===== src/rtl/mem_arb_pkg.sv =====
// mem_arb_pkg: shared FSM state and owner encodings for mem_port_arbiter
package mem_arb_pkg;
    typedef enum logic [1:0] {IDLE, ISSUE, WAIT, RESP} state_t;
    typedef logic [1:0] owner_t;
    localparam owner_t OWN_IF = 2'd0;
    localparam owner_t OWN_D  = 2'd1;
    localparam owner_t OWN_X  = 2'd2;
endpackage


===== src/rtl/mem_arb_grant.sv =====
// mem_arb_grant: winner selection; MEM_ARB_RR_EN adds a CPU/x last-served pointer
module mem_arb_grant
    import mem_arb_pkg::*;
(
`ifdef MEM_ARB_RR_EN
    input  logic   clk,
    input  logic   reset,
    input  logic   take,
`endif
    input  logic   if_req,
    input  logic   d_req,
    input  logic   x_req,
    output owner_t owner
);
    logic cpu_req, x_wins;
    assign cpu_req = if_req | d_req;
`ifdef MEM_ARB_RR_EN
    logic last_x;
    // Track whether x took the previous grant; reset leaves the CPU group favoured
    always_ff @(posedge clk or posedge reset)
        if (reset) last_x <= 1'b1;
        else if (take) last_x <= x_wins;
    assign x_wins = x_req & (~cpu_req | ~last_x);
`else
    assign x_wins = x_req & ~cpu_req;
`endif
    // Data access always beats fetch inside the CPU group
    always_comb owner = x_wins ? OWN_X : d_req ? OWN_D : OWN_IF;
endmodule


===== src/rtl/mem_port_arbiter.sv =====
// mem_port_arbiter: shares one memory port among fetch, data and external requesters (MEM_ARB_RR_EN: round-robin CPU/x)
module mem_port_arbiter
    import mem_arb_pkg::*;
#(
    parameter int ADDR_W      = 32,
    parameter int DATA_W      = 32,
    parameter int WAIT_CYCLES = 2
) (
    input  logic                clk,
    input  logic                reset,
    input  logic                if_req,
    input  logic [ADDR_W-1:0]   if_addr,
    output logic                if_ack,
    output logic [DATA_W-1:0]   if_rdata,
    input  logic                d_req,
    input  logic                d_we,
    input  logic [DATA_W/8-1:0] d_be,
    input  logic [ADDR_W-1:0]   d_addr,
    input  logic [DATA_W-1:0]   d_wdata,
    output logic                d_ack,
    output logic [DATA_W-1:0]   d_rdata,
    input  logic                x_req,
    input  logic                x_we,
    input  logic [DATA_W/8-1:0] x_be,
    input  logic [ADDR_W-1:0]   x_addr,
    input  logic [DATA_W-1:0]   x_wdata,
    output logic                x_ack,
    output logic [DATA_W-1:0]   x_rdata,
    output logic                mem_en,
    output logic                mem_we,
    output logic [DATA_W/8-1:0] mem_be,
    output logic [ADDR_W-1:0]   mem_addr,
    output logic [DATA_W-1:0]   mem_wdata,
    input  logic [DATA_W-1:0]   mem_rdata,
    output logic                busy
);
    localparam int CNT_W = $clog2(WAIT_CYCLES + 1);

    state_t              state, next_state;
    owner_t              win, owner_q;
    logic                we_q, take, last_wait;
    logic [DATA_W/8-1:0] be_q;
    logic [CNT_W-1:0]    cnt;

    assign take      = (state == IDLE) & (if_req | d_req | x_req);
    assign last_wait = (state == WAIT) & (cnt == CNT_W'(1));

    mem_arb_grant u_grant (
`ifdef MEM_ARB_RR_EN
        .clk    (clk),
        .reset  (reset),
        .take   (take),
`endif
        .if_req (if_req),
        .d_req  (d_req),
        .x_req  (x_req),
        .owner  (win)
    );

    // State register
    always_ff @(posedge clk or posedge reset)
        if (reset) state <= IDLE;
        else state <= next_state;

    // Next state and per-state strobes; be/we are only driven while mem_en is high
    always_comb begin
        next_state = state;
        case (state)
            IDLE:    next_state = take ? ISSUE : IDLE;
            ISSUE:   next_state = WAIT;
            WAIT:    next_state = last_wait ? RESP : WAIT;
            default: next_state = IDLE;
        endcase
        mem_en = state == ISSUE;
        mem_we = mem_en & we_q;
        mem_be = mem_en ? be_q : '0;
        busy   = state != IDLE;
        if_ack = (state == RESP) & (owner_q == OWN_IF);
        d_ack  = (state == RESP) & (owner_q == OWN_D);
        x_ack  = (state == RESP) & (owner_q == OWN_X);
    end

    // Capture the winner's command; fetch is forced to a full-word read
    always_ff @(posedge clk or posedge reset)
        if (reset) begin
            owner_q   <= OWN_IF;
            we_q      <= 1'b0;
            be_q      <= '0;
            mem_addr  <= '0;
            mem_wdata <= '0;
        end else if (take) begin
            owner_q   <= win;
            we_q      <= win == OWN_D ? d_we : win == OWN_X ? x_we : 1'b0;
            be_q      <= win == OWN_D ? d_be : win == OWN_X ? x_be : '1;
            mem_addr  <= win == OWN_D ? d_addr : win == OWN_X ? x_addr : if_addr;
            mem_wdata <= win == OWN_D ? d_wdata : win == OWN_X ? x_wdata : '0;
        end

    // Latency countdown and read-data capture into the owner's register
    always_ff @(posedge clk or posedge reset)
        if (reset) begin
            cnt      <= '0;
            if_rdata <= '0;
            d_rdata  <= '0;
            x_rdata  <= '0;
        end else if (state == ISSUE) begin
            cnt <= CNT_W'(WAIT_CYCLES);
        end else if (state == WAIT) begin
            cnt <= cnt - CNT_W'(1);
            if (last_wait && owner_q == OWN_IF) if_rdata <= mem_rdata;
            if (last_wait && owner_q == OWN_D) d_rdata <= mem_rdata;
            if (last_wait && owner_q == OWN_X) x_rdata <= mem_rdata;
        end
endmodule


===== config.mk =====
export PLATFORM = ihp-sg13g2
export DESIGN_NAME = mem_port_arbiter
export DESIGN_NICKNAME = d
export VERILOG_FILES = /design/src/rtl/mem_arb_pkg.sv /design/src/rtl/mem_arb_grant.sv /design/src/rtl/mem_port_arbiter.sv
export SDC_FILE = /design/constraint.sdc
export NUM_CORES = 1
export LEC_CHECK = 0
export BUFFER_PORTS_ARGS = -buffer_cell sg13g2_buf_2
export CORE_MARGIN = 20
export CORE_UTILIZATION = 40
export CTS_CLUSTER_SIZE = 8
export DETAILED_ROUTE_END_ITERATION = 7
export PLACE_DENSITY = 0.67
export SLEW_MARGIN = 20
export SYNTH_ARGS = -nofsm -noshare
export SYNTH_HDL_FRONTEND = slang
export SYNTH_HIERARCHICAL = 1
export SYNTH_SLANG_ARGS = --single-unit

===== constraint.sdc =====
create_clock -name clk -period 8.72 [get_ports clk]
set_input_delay 0 -clock clk [delete_from_list [all_inputs] [get_ports clk]]
set_output_delay 0 -clock clk [all_outputs]
set_load 0.005 [all_outputs]

* After elaboration in Yosys (flattened, before gate mapping)
Index checks and enable logic that the tools add are counted.
** Storage, ports and cells
- Input bits :: 207
- Word-level logic and storage cells :: 56
- Bits in registers :: 171
- Output and inout port bits :: 170
** Operators by class
- Reduce and logical (&&, ||, !) cells :: 10
- Bitwise gates (word level) :: 11
- Muxes and demuxes :: 16
- Equal/unequal tests :: 8
- $add $sub $neg :: 1
** Operators with widths (number)
- 32-bit two-way mux :: 4
- 4-bit two-way mux :: 3
- 3-bit AND reduction :: 3
- 2-bit by 1-bit == test with 1-bit output, second input constant :: 4
- 2-bit == test, second input constant :: 4
- 1-bit AND :: 7
- 2-bit two-way mux :: 3
- 2-bit one-hot mux with 3 select lines :: 1
- 1-bit two-way mux :: 5
- 2-bit zero test :: 2
- 2-bit nonzero test :: 2
- 1-bit logical AND :: 3
- 1-bit inverter :: 2
- 1-bit OR :: 2
- 2-bit by 1-bit subtractor with 2-bit output, second input constant :: 1

* Longest topological paths before layout
- Depth after elaboration :: 7
- Depth in mapped cells :: 9
- Gate-level depth less buffers :: 5

* By module
The synthesis kept the hierarchy.
** Modules (own cells, without submodules)
- mem_port_arbiter :: instances 1, area each 15008.5 um^2, sequential area each 8377.1 um^2, cells an instance 625
- mem_arb_grant :: instances 1, area each 38.1 um^2, sequential area each 0.0 um^2, cells an instance 4

* Worst setup path before layout
Ideal clock, no wire load.
- Path type :: register to register
- Start point :: register state[0]
- End point :: register x_rdata[0]
- Data required time :: 8.598 ns
- Library setup time :: 0.122 ns
- Period minus slack after synthesis :: 1.138 ns
- Setup slack :: 7.582 ns
- Path buffers :: 2
- Data arrival time :: 1.016 ns
- Stages on the path, launching flop included :: 6
- Cell sequence :: dfrbpq_1 > buf_16 > or2_1 > nor4_2 > buf_8 > mux2_1
** On the way
- Cells in the longest elaborated chain, start to end :: 4
- Elaborated cells between the ends (all ways) :: 6
- Classes of those cells :: 2 x eq/ne; 2 x bitwise; 2 x reduce/logical
** RTL lines
- start: declaration :: line mem_port_arbiter.sv:39 : state_t state, next_state;
- start signal: assignment :: line mem_port_arbiter.sv:63 : else state <= next_state;
- 2-bit == test :: line mem_port_arbiter.sv:46, mem_port_arbiter.sv:108
- 1-bit AND :: line mem_port_arbiter.sv:46 : assign last_wait = (state == WAIT) & (cnt == CNT_W'(1));
- 1-bit logical AND :: line mem_port_arbiter.sv:112 : if (last_wait && owner_q == OWN_X) x_rdata <= mem_rdata;
- 3-bit AND reduction (no source line) *
- end signal: assignment :: line mem_port_arbiter.sv:112
- end: declaration :: line mem_port_arbiter.sv:28 : output logic [DATA_W-1:0] x_rdata,
Mark *: on every way between the ends. The rest lies on a longest branch, timed or not.
A chain may end at the register's enable or synchronous reset.

* Final worst setup path
- Start point :: input port x_req
- End point :: register mem_addr[9]
** On the way
- Cells in the longest elaborated chain, start to end :: 5
- Elaborated cells between the ends (all ways) :: 8
- Classes of those cells :: 2 x eq/ne; 3 x mux; 3 x bitwise
** RTL lines
- start: declaration :: line mem_port_arbiter.sv:22 : input logic x_req,
- 1-bit AND * :: line mem_arb_grant.sv:25 : assign x_wins = x_req & ~cpu_req;
- 2-bit two-way mux * :: line mem_arb_grant.sv:28 : always_comb owner = x_wins ? OWN_X : d_req ? OWN_D : OWN_IF;
- net win[1] :: line mem_port_arbiter.sv:40 : owner_t win, owner_q;
- 2-bit == test :: line mem_port_arbiter.sv:95 : mem_addr <= win == OWN_D ? d_addr : win == OWN_X ? x_addr : if_addr;
- 32-bit two-way mux :: line mem_port_arbiter.sv:95
- 32-bit two-way mux * :: line mem_port_arbiter.sv:95
- end signal: assignment :: line mem_port_arbiter.sv:95
- end: declaration :: line mem_port_arbiter.sv:32 : output logic [ADDR_W-1:0] mem_addr,
Mark *: on every way through the listed nets, which the timed path passes. The rest lies on a longest branch.

==> reports/summary.txt <==
Synth warn: 4
Global-route wire length before repair: 58500 um
Fin. max-slew vios: 0
Mapped Cells: 629
Worst-case clock skew: 0.0106 ns
Unique masters post-synth: 28
Min cycle time layout: 2.13 ns
Critical Path Fanout Max: 8
Initial Util: 41.2%
DRT iter0 DRCs: 267
# resized after CTS: 0
Die footprint: 54700 sq um
Pwr Density: 148 nW/um^2
Worst skew pair latency: 0.37 ns
Fmax: 469 MHz
Depth of the worst register-to-register path: 8
Worst path arrival time: 2.38 ns
Total grt overflow: 0
Top Ports: 377
First-pass iteration count of the detailed router: 4
Hold Crit Class: primary input to flip-flop
Reg-to-reg endpoint: mem_addr[23]$_DFFE_PP0P_
Net Count, Synth: 836
Clock root buffer: buf_8
Clock Sink Count: 171
Tap cells: 0
Max-fanout violation count: 1
Seq/Total Area, Yosys: 55.7%
Clock slew at reported path FFs: 0.03 ns
DP Wirelength: 31200 um
Syn avg cell area: 23.9 sq um
Failing checks: max-fanout violations
Rel. slew slack: 81.6%
CP Class: primary input to flip-flop
Die width: 234 um
ANT cells: 0
Register bit total from synthesis: 171
Synthesis-to-layout area growth: 48.3%
# rows: 50
Vias: 6806
CTS tree: done
Slew @ Worst Pin: 0.462 ns
Final hold vios: 0
Critical R2R Launch: state[0]$_DFF_PP0_
FF/Latch Area: 8380 sq um
Leakage: 1110 nW
Hold Path Depth: 4
Layout fillers: 1722
All-layer global routing usage: 9.60%
Max-cap violations: 0
CP endpoint kind: flip-flop
RSZ-0062 raised after global routing: no
CTS H-tree depth: 5
Largest net degree at the start of global routing: 17
Worst vdd ir: 2550 uV
Req. time, crit path: 8.97 ns
DR WL/cell: 32.5 um
WHS Endpoint: mem_addr[22]$_DFFE_PP0P_
Status: finished, violations left
Setup-failing EPs final: 0
Final core occ: 61.0%
Buffers added on ports: 376
Antenna Nets Post-Route: 0
GPL Wtd Cong: 0.646
Setup TNS: 0 ns
Die Ht: 234 um
Vias in the first global route: 7442
Initial antenna violation count: 0
Area of the multi-input gates: 5870 sq um
R2R setup slack: 6.85 ns
Vias/cell: 5.49
HP Start: d_addr[22]
Mapped cell area: 15000 sq um
Final nets: 1437
DRC viols: 0
Crit path launch type: primary input
Total wire length: 40300 um
Num CTS Buffers: 49
Clock Path Buffers: 3
Tcrit/Tclk final: 24.5%
Share of cells above drive strength 1: 34.8%
Core area: 36600 sq um
[kinds of logic (layout without fill, tap and decap cells)]
kind of cell | after synthesis | after routing | synth area share (%)
multiplexers | 263 | 263 | 31.7
flip-flops | 171 | 171 | 55.7
buffers and inverters | 92 | 702 | 5.31
AND/OR/NAND/NOR | 62 | 62 | 4.71
AO/OA/AOI/OAI | 40 | 40 | 2.47
XOR/XNOR | 1 | 1 | 0.0965
[worst max path at each step]
stage / slack [ns] / to / startpoint
2_1_floorplan: 5.61 / be_q[0]$_DFFE_PP0P_ / reset
3_3_place_gp: 6.87 / mem_addr[23]$_DFFE_PP0P_ / state[0]$_DFF_PP0_
3_5_place_dp: 6.84 / mem_addr[23]$_DFFE_PP0P_ / state[0]$_DFF_PP0_
4_1_cts: 6.63 / mem_addr[9]$_DFFE_PP0P_ / x_req
5_1_grt: 6.46 / mem_addr[9]$_DFFE_PP0P_ / x_req
6_report: 6.59 / mem_addr[9]$_DFFE_PP0P_ / x_req
[layout by cell type (no fill, tap or decap), types with 2 or more instances in the layout]
cell type and n:
buf_2 376, mux2_1 261, dfrbpq_1 171, dlygate4sd3_1 137
buf_1 83, inv_1 56, o21ai_1 35, nand3b_1 33
buf_8 33, buf_16 16, a22oi_1 5, and2_1 5
nand2b_1 4, nor2_1 3, nor2b_1 3, nor3_1 2
nand3_1 2, nand2_1 2, and3_1 2, mux2_2 2
[power by group]
| group | internal [mW] | switching, mW |
|---|---|---|
| registers | 1.55 | 0.125 |
| clock network | 0.548 | 0.254 |
| logic | 0.508 | 0.315 |
| total | 2.61 | 0.694 |
[layout make-up]
class                   count  share of cell area (%)
repair buffers            596                    28.0
flip-flops and latches    171                    37.5
multi-input cells         366                    26.3
clock inverters            11                   0.268
clock buffers              49                    6.74
inverters                  46                    1.13
[sequential cells by signal (all words and copies together) (netlist names), 2 cells and up]
name,cells
be_q,4
cnt,2
d_rdata,32
if_rdata,32
mem_addr,32
mem_wdata,32
owner_q,2
state,2
x_rdata,32
[routing by layer]
metal / vias up / routed length [um] / global-route usage [%]
Metal2: 3112 / 19500 / 22.1
Metal3: 130 / 19800 / 16.6
Metal5: - / 0 / 0
Metal4: 0 / 1010 / 0.240
Metal1: 3564 / - / -
[cells in the mapped netlist, drive strengths merged]
cell	count	share of area, %
and3	2	0.17
dfrbpq	171	56
nand3b	33	2.8
buf	46	3.6
o21ai	35	2.1
nor4	1	0.14
nand4	1	0.072
inv	46	1.7
nor3	3	0.23
nor2	3	0.14
xor2	1	0.096
or2	2	0.13
mux2	263	32
a22oi	5	0.36
nand2b	4	0.24
and2	5	0.30
nor2b	3	0.18
nand3	2	0.12
nand2	2	0.096
and4	1	0.096
[critical path: stages]
cell and delay (ns):
buf_2 0.06, inv_2 0.03, nor3_2 0.21, buf_1 0.21, buf_1 0.18, buf_1 0.22, buf_1 0.26, mux2_1 0.21
dlygate4sd3_1 0.38, mux2_1 0.12, dlygate4sd3_1 0.38, mux2_1 0.11
[what timing repair did]
| action | CTS | global route |
|---|---|---|
| setup buffers | 0 | 0 |
| hold buffers | 136 | 1 |
| hold endpoints to repair | 153 | 1 |
[metrics by stage]
step                      cell area (sq um)  std cells  total power, mW  setup slack (ns)  hold WS [ns]
after floorplan                       15000        629             2.06              5.61         0.129
after global placement                18500       1042             2.46              6.87         0.207
after detailed placement              18500       1042             2.47              6.84         0.211
after CTS                             22300       1238             3.32              6.63      0.000352
after global routing                  22300       1239             3.45              6.46      0.000961
final                                 22300       1239             3.30              6.59        0.0120
Power figures use the tool's default switching activity.
